## config.mk

```make
export PLATFORM = asap7
export DESIGN_NAME = mem_port_arbiter
export DESIGN_NICKNAME = d
export VERILOG_FILES = /design/src/rtl/mem_port_arbiter.sv
export SDC_FILE = /design/constraint.sdc
export NUM_CORES = 1
export LEC_CHECK = 0
export BUFFER_PORTS_ARGS = -buffer_cell BUFx2_ASAP7_75t_R
export CAP_MARGIN = 30
export CORE_MARGIN = 1
export CORE_UTILIZATION = 28
export CORNER = BC
export DETAILED_ROUTE_END_ITERATION = 10
export SLEW_MARGIN = 40
export SYNTH_ARGS = -nofsm -noshare
export SYNTH_HDL_FRONTEND = slang
export SYNTH_SLANG_ARGS = --single-unit
```

## constraint.sdc

```tcl
# times in ps, capacitances in fF
create_clock -name Clock -period 380 [get_ports Clock]
set_input_delay 57 -clock Clock [delete_from_list [all_inputs] [get_ports Clock]]
set_output_delay 57 -clock Clock [all_outputs]
set_load 10 [all_outputs]
```

## src/rtl/mem_port_arbiter.sv

```systemverilog
// mem_port_arbiter: shares one single-port synchronous memory (1-cycle read
// latency) between the instruction-fetch port and the data port.
// Data wins by default; a starvation counter forces a fetch grant after
// STARVE_MAX consecutive denied fetch cycles.
// Optional build macro MEM_ARB_STATS_EN adds stall-cycle counters
// stat_istall / stat_dstall (32 bit, wrapping).
module mem_port_arbiter #(
  parameter int unsigned ADDR_W     = 12,
  parameter int unsigned DATA_W     = 16,
  parameter int unsigned STARVE_MAX = 4
) (
  input  logic              Clock,
  input  logic              Resetn,
  input  logic [15:0]       InstrAddr,
  input  logic              InstrRead,
  output logic              InstrWaitreq,
  output logic [DATA_W-1:0] InstrIn,
  input  logic [15:0]       DataAddr,
  input  logic              ReadData,
  input  logic              WriteData,
  input  logic [DATA_W-1:0] DataOut,
  output logic              DataWaitreq,
  output logic [DATA_W-1:0] DataIn,
  output logic [ADDR_W-1:0] mem_addr,
  output logic [DATA_W-1:0] mem_wdata,
  output logic              mem_wren,
  input  logic [DATA_W-1:0] mem_q
`ifdef MEM_ARB_STATS_EN
  ,
  output logic [31:0]       stat_istall,
  output logic [31:0]       stat_dstall
`endif
);

  localparam int unsigned CNT_W = $clog2(STARVE_MAX + 1);
  localparam logic [CNT_W-1:0] STARVE_LIM = CNT_W'(STARVE_MAX);

  typedef enum logic [1:0] {
    IDLE,
    RD_I,
    RD_D
  } ret_state_e;

  ret_state_e        state_q, state_d;
  logic [CNT_W-1:0]  starve_q, starve_d;
  logic [ADDR_W-1:0] last_addr_q;
  logic [DATA_W-1:0] instr_hold_q, data_hold_q;
  logic              data_req, starved, grant_i, grant_d;

  // Upper address bits are intentionally dropped: addresses wrap inside the memory.
  generate
    if (ADDR_W < 16) begin : g_trunc
      logic unused_hi_addr;
      assign unused_hi_addr = ^{InstrAddr[15:ADDR_W], DataAddr[15:ADDR_W]};
    end
  endgenerate

  // Arbitration, memory-side drive, waitreq outputs and next-state logic.
  always_comb begin
    data_req     = ReadData | WriteData;
    starved      = (starve_q == STARVE_LIM);
    grant_i      = 1'b0;
    grant_d      = 1'b0;
    state_d      = IDLE;
    starve_d     = starve_q;
    mem_addr     = last_addr_q;
    mem_wdata    = DataOut;
    mem_wren     = 1'b0;

    if (Resetn) begin
      if (InstrRead && (starved || !data_req)) begin
        grant_i = 1'b1;
      end else if (data_req) begin
        grant_d = 1'b1;
      end
    end

    InstrWaitreq = !Resetn || (InstrRead && !grant_i);
    DataWaitreq  = !Resetn || (data_req && !grant_d);

    if (grant_i) begin
      mem_addr = InstrAddr[ADDR_W-1:0];
      state_d  = RD_I;
    end else if (grant_d) begin
      mem_addr = DataAddr[ADDR_W-1:0];
      mem_wren = WriteData;
      if (!WriteData) begin
        state_d = RD_D;
      end
    end

    if (!InstrRead || grant_i) begin
      starve_d = '0;
    end else if (!starved) begin
      starve_d = starve_q + CNT_W'(1);
    end
  end

  // Return routing: mem_q goes to the owner of the previous read, the other holds.
  // Gating with Resetn discards a return that lands in a reset cycle.
  always_comb begin
    InstrIn = instr_hold_q;
    DataIn  = data_hold_q;
    if (Resetn && (state_q == RD_I)) begin
      InstrIn = mem_q;
    end
    if (Resetn && (state_q == RD_D)) begin
      DataIn = mem_q;
    end
  end

  // Return-owner FSM and starvation counter registers.
  always_ff @(posedge Clock) begin
    if (!Resetn) begin
      state_q  <= IDLE;
      starve_q <= '0;
    end else begin
      state_q  <= state_d;
      starve_q <= starve_d;
    end
  end

  // Held read data and last granted address.
  always_ff @(posedge Clock) begin
    if (!Resetn) begin
      instr_hold_q <= '0;
      data_hold_q  <= '0;
      last_addr_q  <= '0;
    end else begin
      instr_hold_q <= InstrIn;
      data_hold_q  <= DataIn;
      if (grant_i || grant_d) begin
        last_addr_q <= mem_addr;
      end
    end
  end

`ifdef MEM_ARB_STATS_EN
  logic [31:0] stat_istall_q, stat_dstall_q;

  // Stall-cycle counters; wrap naturally at 2^32.
  always_ff @(posedge Clock) begin
    if (!Resetn) begin
      stat_istall_q <= '0;
      stat_dstall_q <= '0;
    end else begin
      if (InstrRead && InstrWaitreq) begin
        stat_istall_q <= stat_istall_q + 32'd1;
      end
      if (data_req && DataWaitreq) begin
        stat_dstall_q <= stat_dstall_q + 32'd1;
      end
    end
  end

  assign stat_istall = stat_istall_q;
  assign stat_dstall = stat_dstall_q;
`endif

endmodule

```

==> results.yml, run 1 <==
synthesis:
  synth_cell_types: 23
  synth-seq-cells: 49
  yosys_warnings: 1
  ys.flop_type: "DFFHQNx1"
  syn_area_per_cell_sq_um: 0.1302
  ys_seq_area_frac: 0.3575
  synth_nets: 376
  synth_cells: 307
  async_flop_share: 0
  synth_area_sq_um: 39.96
floorplanning:
  fp.dieH_um: 13.95
  core-area_sq_um: 137.9
  io_pins: 132
  rows: 43
  start_util: 0.2897
  dieArea_sq_um: 194.5
  die_w_um: 13.95
timing:
  finalCriticalPeriod_ps: 308.8
  finalSetupTns_ps: 0
  period_share: 0.8126
  maxSlewHeadroom: 0.6143
  report.final.slew_viol_count: 0
  clock_skew_ps: 2.403
  worst_slew_pin_slew_ps: 123.4
  fmax_mhz: 3239
  hold_ws_ps: 25.02
  hold_violations: 0
  rsz0062_at_grt: "no"
  setup_viol: 0
clock_network:
  cts_hold_buf: 0
  clock_latency_ps: 45
  clk_pin_slew_ps: 23
  clockBufferDepth: 2
  h-tree-depth: 2
  cts_resized: 0
  cts_tree: "done"
  cts_sinks: 49
  cts_made_buffers: 5
  clockRootBuffer: "BUFx4"
  cts_setup_buffers: 0
routing:
  drt_first_pass_iters: 4
  antenna_left: 0
  routedWlPerCell_um: 1.827
  vias: 2851
  drt-initial-drc-count: 111
  drc: 0
  viasPerCell: 6.252
  routed_wl_um: 833
placed_design:
  post-dp-hpwl_um: 587.6
  gp_congestion: 0.5288
  placed_area_sq_um: 45.82
  io_buffers: 91
finish:
  seqCellArea_sq_um: 14.29
  final_layout_size_suffix_gt1_frac: 0.5892
  fill_cells: 639
  multi_input_area_sq_um: 21.62
  design_area_sq_um: 47.11
  nNetsFinal: 438
  area_growth_pct: 17.88
  antenna_cells: 0
  final_common_cell: "BUFx2"
  final_cell_mix: "BUFx2, DFFHQNx1, NOR2x1, OA21x2"
setup_path:
  max_stage_delay_ps: 58
  critical_path.slowest_cell: "OA33x2"
  path_class: "reg2out"
  critPathTopFamily: "compound AO/OA/AOI/OAI gates"
  cp.arrival_ps: 252
  required_ps: 323
  crit_chain: "NAND2x1 > OA33x2 > OAI22x1 > AOI22x1 > BUFx2"
  path_buf_inv: 1
  start_kind: "register"
  worstPathMaxFanout: 29
  critPathCaptureType: "primary output"
global_route:
  grt_max_degree: 43
  grt_usage: 0.05209
  grt_pass1_wl_mm: 1.310
  overflow: 0
  grt_pass1_vias: 2714
power_and_ir_drop:
  vdd_drop_max_mv: 2.836
  power.leakage_nw: 29.16
  power_density_mw_per_mm2: 9177
job:
  drv_cap: 0
status:
  outcome: "complete, no violations"
hold_path:
  hp-class: "in2reg"
-- power by group --
group          internal [mW]  switching [mW]
Combinational         0.0402          0.0680
Sequential             0.201         0.00490
Clock                 0.0402          0.0783
Total                  0.281           0.151
-- flip-flops by register name, indices dropped and copies added, names as in the netlist --
register,flops
starve_q,3
data_hold_q,16
instr_hold_q,16
state_q,2
last_addr_q,12
-- cells in the mapped netlist (2+ instances only) --
library cell | count | area (sq um)
BUFx3 | 7 | 0.6124
BUFx12f | 2 | 0.5249
NOR2x1 | 46 | 4.024
AOI22x1 | 12 | 1.750
INVx1 | 7 | 0.3062
AND4x1 | 4 | 0.4082
AO32x1 | 2 | 0.2333
AO21x1 | 2 | 0.1750
AND3x1 | 3 | 0.2624
DFFHQNx1 | 49 | 14.29
OAI21x1 | 2 | 0.2333
AND2x2 | 33 | 2.887
OA211x2 | 12 | 1.400
OAI22x1 | 12 | 1.750
BUFx6f | 4 | 0.5832
OR2x2 | 33 | 2.887
OA21x2 | 34 | 3.470
AO221x1 | 12 | 1.750
BUFx2 | 27 | 1.968
-- final cells by class --
type / instances / share of cell area
clock inverters: 3 / 0.01640
well taps: 86 / 0.05323
clock buffers: 5 / 0.01083
inverters: 8 / 0.007738
multi-input cells: 210 / 0.4590
flip-flops and latches: 49 / 0.3033
repair buffers: 95 / 0.1495
-- per-stage QoR --
step                        util  power, mW  instances  setup WS [ps]
final                     0.3415     0.4323        456          71.22
after global routing      0.3415     0.4475        456          61.42
after CTS                 0.3415     0.4376        456          70.67
after detailed placement  0.3322     0.3219        448          81.93
after global placement    0.3322     0.3216        448          82.24
after floorplan                -     0.3134        307          145.6
-- cell families after synthesis --
family,Yosys count,share of synthesized area
flip-flops,49,0.3575
buffers and inverters,48,0.1014
AND/OR/NAND/NOR,120,0.2641
XOR/XNOR,1,0.004013
AO/OA/AOI/OAI,89,0.2729
-- path summary, 6_finish.rpt --
path,depth (start not counted),from,slack [ps],endpoint
min reg2reg,2,data_hold_q[14]$_SDFF_PN0_,52,data_hold_q[14]$_SDFF_PN0_
max reg2reg,3,starve_q[0]$_SDFFE_PP0N_,197,last_addr_q[6]$_SDFFE_PN0P_
max,5,starve_q[0]$_SDFFE_PP0N_,71,mem_addr[6]
min,2,ReadData,25,state_q[1]$_SDFF_PP0_
-- metal layers --
metal,routed length [um],GRT usage,up-vias,share of wire
M5,37,0.01683,4,0.044
M4,100,0.03145,59,0.12
M2,354,0.1208,1459,0.42
M6,0,0.0006523,0,0
M1,-,-,1163,-
M7,0,0,-,0
M3,339,0.08836,166,0.41
Note: power is estimated with default switching activity, not from simulation.
==> run 2: changes to the inputs <==
==> constraint.sdc (replaced) <==
# times in ps, capacitances in fF
create_clock -name Clock -period 270 [get_ports Clock]
set_input_delay 40.5 -clock Clock [delete_from_list [all_inputs] [get_ports Clock]]
set_output_delay 40.5 -clock Clock [all_outputs]
set_load 10 [all_outputs]
==> run 2 against run 1 <==
Die area unchanged. Design area up 1.8%. Critical path type unchanged. Largest power group unchanged. Non-clock buffer count up 7.
==> results.yml, run 2 (synthesis gave the netlist of run 1 again) <==
status:
  outcome: "complete, no violations"
power_and_ir_drop:
  seqPwrFrac: 0.448
  power_density_mw_per_mm2: 13460
  internal_power_mw: 0.4412
  vdd_drop_max_mv: 3.288
  power.leakage_nw: 30.69
  clock_power_share: 0.308
  swShare: 0.3168
  p_comb_frac: 0.244
  switching_power_mw: 0.2046
floorplanning:
  die_w_um: 13.95
  rows: 43
  core-area_sq_um: 137.9
  dieArea_sq_um: 194.5
  start_util: 0.2897
  io_pins: 132
  fp.dieH_um: 13.95
global_route:
  grt_max_degree: 33
  overflow: 0
  grt_pass1_wl_mm: 1.378
  grt_pass1_vias: 2852
  grt_usage: 0.05461
setup_path:
  worstPathMaxFanout: 8
  critical_path.slowest_cell: "DFFHQNx1"
  max_stage_delay_ps: 52
  critPathTopFamily: "buffers and inverters"
  required_ps: 230
  reg2regPathDepth: 4
  start_kind: "register"
  path_buf_inv: 3
  path_depth: 6
  critPathCaptureType: "primary output"
  crit_chain: "INVx1 > OA33x2 > BUFx6f > OAI22x1 > AOI22x1 > BUFx2"
  path_class: "reg2out"
  cp.arrival_ps: 221
hold_path:
  min_path_cells: 2
  hp-class: "in2reg"
routing:
  viasPerCell: 6.487
  vias: 3010
  drt_first_pass_iters: 4
  drc: 0
  drt-initial-drc-count: 61
  routedWlPerCell_um: 1.888
  routed_wl_um: 876
  antenna_left: 0
timing:
  rsz0062_at_grt: "no"
  period_share: 0.9692
  fmax_mhz: 3822
  maxSlewHeadroom: 0.6135
  finalSetupTns_ps: 0
  finalCriticalPeriod_ps: 261.7
  worst_slew_pin_slew_ps: 123.7
  report.final.slew_viol_count: 0
  clock_skew_ps: 2.816
  hold_violations: 0
  setup_viol: 0
placed_design:
  post-dp-hpwl_um: 602.1
  dp.cells: 450
  gp_congestion: 0.5277
  io_buffers: 91
job:
  drv_cap: 0
finish:
  antenna_cells: 0
  fin_cells: 464
  final_util: 0.3478
  nNetsFinal: 446
  final_layout_size_suffix_gt1_frac: 0.6032
  area_growth_pct: 20.03
  final_cell_mix: "BUFx2, DFFHQNx1, NOR2x1, OA21x2"
  largest_registers: "data_hold_q (16), instr_hold_q (16), last_addr_q (12)"
  final_common_cell: "BUFx2"
  fill_cells: 647
clock_network:
  clockBufferDepth: 2
  clock_latency_ps: 44
  cts_hold_buf: 0
  h-tree-depth: 2
  clk_pin_slew_ps: 23
  cts_sinks: 49
  cts_made_buffers: 5
  clockRootBuffer: "BUFx4"
  cts_tree: "done"
## run 2: metal layers
metal  up-vias  GRT usage  wire (um)
M1        1184          -          -
M2        1565     0.1256        373
M3         195    0.09639        360
M4          62    0.02981        108
M5           4    0.01704         33
M6           0  0.0006523          0
M7           -          0          0
## run 2: worst register-to-register path, stage delays in order, from the launching register on
cell and delay, ps:
DFFHQNx1 54, INVx1 15, AO32x1 46, AO221x1 33, OA211x2 20
## run 2: stage by stage
stage | total power, mW | setup slack [ps] | hold WS, ps | area, sq um
5_1_grt | 0.6661 | 2.744 | 9.496 | 47.97
6_report | 0.6459 | 8.326 | 12.20 | 47.97
3_5_place_dp | 0.4541 | 25.06 | 50.89 | 46.06
2_1_floorplan | 0.4410 | 67.26 | 40.05 | 39.96
4_1_cts | 0.6505 | 0.5085 | 10.24 | 47.65
3_3_place_gp | 0.4533 | 25.62 | 50.98 | 46.06
## run 2: power by group through the flow
stage / registers [mW] / logic, mW / clock network (mW)
global route: 0.290 / 0.162 / 0.214
detailed placement: 0.300 / 0.154 / 0
finish: 0.289 / 0.157 / 0.199
floorplan: 0.300 / 0.141 / 0
CTS: 0.290 / 0.156 / 0.205
global placement: 0.300 / 0.153 / 0
## run 2: timing repair
action / 4_1_cts / 5_1_grt
gates resized for setup: 2 / 0
setup buffers: 2 / 3
cloned: 1 / 0
endpoints found under the setup margin: 14 / 12
pin swaps: 2 / 0
## run 2: worst paths after layout
kind | slack (ps) | end | start
worst max register to register | 97 | last_addr_q[6]$_SDFFE_PN0P_ | starve_q[2]$_SDFFE_PP0N_
worst max-delay path | 8 | mem_addr[2] | starve_q[1]$_SDFFE_PP0N_
worst min-delay path | 12 | state_q[1]$_SDFF_PP0_ | ReadData
worst min register to register | 51 | instr_hold_q[11]$_SDFF_PN0_ | instr_hold_q[11]$_SDFF_PN0_
## run 2: final cells by class
cell class	count	area, sq um	share of cell area
Multi-Input combinational cell	211	21.78	0.4541
Tap cell	86	2.508	0.05228
Clock buffer	6	0.9477	0.01976
Inverter	8	0.3645	0.007599
Sequential cell	49	14.30	0.2982
Timing Repair Buffer	102	7.888	0.1644
Clock inverter	2	0.1750	0.003647
==> run 3: changes to the inputs <==
--- a/config.mk
+++ b/config.mk
@@ -11,6 +11,7 @@
 export CORE_UTILIZATION = 28
 export CORNER = BC
 export DETAILED_ROUTE_END_ITERATION = 10
+export REMOVE_ABC_BUFFERS = 1
 export SLEW_MARGIN = 40
 export SYNTH_ARGS = -nofsm -noshare
 export SYNTH_HDL_FRONTEND = slang
==> run 3 against run 2 <==
Die area unchanged. Worst setup slack improved by 0.36 ps. Routed wire length increased by 6.1%. Critical path depth unchanged. Register-to-register slack improved by 6 ps. Design area decreased by 0.21%. Clock skew decreased by 0.65 ps. Critical endpoint is now mem_addr[5]. Maximum frequency increased by 0.14%. Sequential power about the same. Utilization decreased by 0.074 points.
==> results.yml, run 3 (synthesis gave the netlist of run 1 again) <==
placed_design:
  gp_congestion: 0.5402
  io_buffers: 91
  post-dp-hpwl_um: 671.8
clock_network:
  cts_made_buffers: 5
  h-tree-depth: 2
  cts_tree: "done"
  clock_latency_ps: 44
  clk_pin_slew_ps: 20
  clockRootBuffer: "BUFx4"
  clockBufferDepth: 2
  cts_sinks: 49
timing:
  clock_skew_ps: 2.163
  report.final.slew_viol_count: 0
  finalSetupTns_ps: 0
  period_share: 0.9678
  worst_slew_pin_slew_ps: 134.3
  rsz0062_at_grt: "no"
  hold_violations: 0
  maxSlewHeadroom: 0.5803
  setup_viol: 0
  finalCriticalPeriod_ps: 261.3
  fmax_mhz: 3827
setup_path:
  required_ps: 230
  start_kind: "register"
  cp_common_cell: "BUFx3"
  cp.arrival_ps: 221
  path_buf_inv: 3
  critPathTopFamily: "buffers and inverters"
  crit_chain: "INVx1 > OA33x2 > BUFx3 > OAI22x1 > AOI22x1 > BUFx3"
  worstPathMaxFanout: 17
  max_stage_delay_ps: 51
  critical_path.slowest_cell: "DFFHQNx1"
  path_class: "reg2out"
  critPathCaptureType: "primary output"
global_route:
  grt_usage: 0.05827
  grt_pass1_vias: 2842
  grt_max_degree: 59
  grt_pass1_wl_mm: 1.443
  overflow: 0
finish:
  area_growth_pct: 19.77
  nNetsFinal: 447
  final_layout_size_suffix_gt1_frac: 0.6042
  antenna_cells: 0
  final_common_cell: "BUFx2"
  fill_cells: 659
  final_cell_mix: "BUFx2, DFFHQNx1, NOR2x1, OA21x2"
  final_util: 0.3470
  largest_registers: "data_hold_q (16), instr_hold_q (16), last_addr_q (12)"
floorplanning:
  fp.dieH_um: 13.95
  rows: 43
  io_pins: 132
  start_util: 0.2897
  dieArea_sq_um: 194.5
  core-area_sq_um: 137.9
  die_w_um: 13.95
power_and_ir_drop:
  power.leakage_nw: 30.56
  power_density_mw_per_mm2: 13380
  vdd_drop_max_mv: 3.147
job:
  drv_cap: 0
routing:
  wl_m3_um: 357
  m4_length_um: 156
  drt-initial-drc-count: 59
  routed_wl_um: 929
  drc: 0
  drt-m2-wl_um: 371
  drt_first_pass_iters: 4
  antenna_left: 0
  routedWlPerCell_um: 1.998
  vias: 2961
  viasPerCell: 6.368
status:
  outcome: "complete, no violations"
hold_path:
  hp-class: "in2reg"
-- run 3: changes by cell type in the layout (fill, tap and decap cells not counted), sizes merged --
cell / delta
BUF: +4
OA33: -1
INV: -2
-- run 3: cell type report --
cell class              count  area (sq um)  share of cell area
multi-input cells         210         21.64              0.4520
flip-flops and latches     49         14.30              0.2988
repair buffers            104         8.004              0.1672
well taps                  86         2.508             0.05239
clock buffers               8         1.050             0.02193
inverters                   8        0.3645            0.007615
-- run 3: report_power, final --
group          switching [mW]  total [mW]  internal [mW]  leakage (nW)
clock                  0.0924       0.192         0.0992         0.881
sequential            0.00684       0.289          0.283          8.05
combinational          0.0975       0.159         0.0618          21.6
-- run 3: metrics by stage --
stage	std cells	cell area [sq um]	worst slack [ps]	power [mW]	hold slack [ps]
finish	465	47.87	8.687	0.6404	10.72
CTS	463	47.50	0.4197	0.6417	9.220
floorplan	267	36.28	40.74	0.4028	40.05
global route	465	47.87	0.5671	0.6598	8.665
global placement	455	46.44	36.95	0.4550	50.63
detailed placement	455	46.44	35.73	0.4557	50.71
-- run 3: worst register-to-register path, stage by stage, from the launching register on --
cell      delay (ps)
DFFHQNx2          50
BUFx3             18
AO32x1            43
AO221x1           31
OA211x2           25
-- run 3: final timing paths --
| kind | startpoint | end | slack (ps) | cells past startpoint |
|---|---|---|---|---|
| max | starve_q[1]$_SDFFE_PP0N_ | mem_addr[5] | 9 | 6 |
| min | ReadData | state_q[1]$_SDFF_PP0_ | 11 | 2 |
| max reg2reg | starve_q[0]$_SDFFE_PP0N_ | last_addr_q[0]$_SDFFE_PN0P_ | 103 | 4 |
| min reg2reg | data_hold_q[5]$_SDFF_PN0_ | data_hold_q[5]$_SDFF_PN0_ | 51 | 2 |
-- run 3: routing by layer --
metal | global-route usage | part of all wire | up-vias
M7 | 0 | 0 | -
M6 | 0.005871 | 0.012 | 0
M5 | 0.01768 | 0.034 | 12
M4 | 0.04554 | 0.17 | 45
M3 | 0.09482 | 0.38 | 197
M2 | 0.1284 | 0.40 | 1526
M1 | - | - | 1181
-- run 3: timing repair --
item	CTS	global route
setup buffers	0	2
hold endpoints to repair	0	0
hold buffers	0	0
setup endpoints to repair	12	15
resized for setup	1	13
pin swaps	0	0
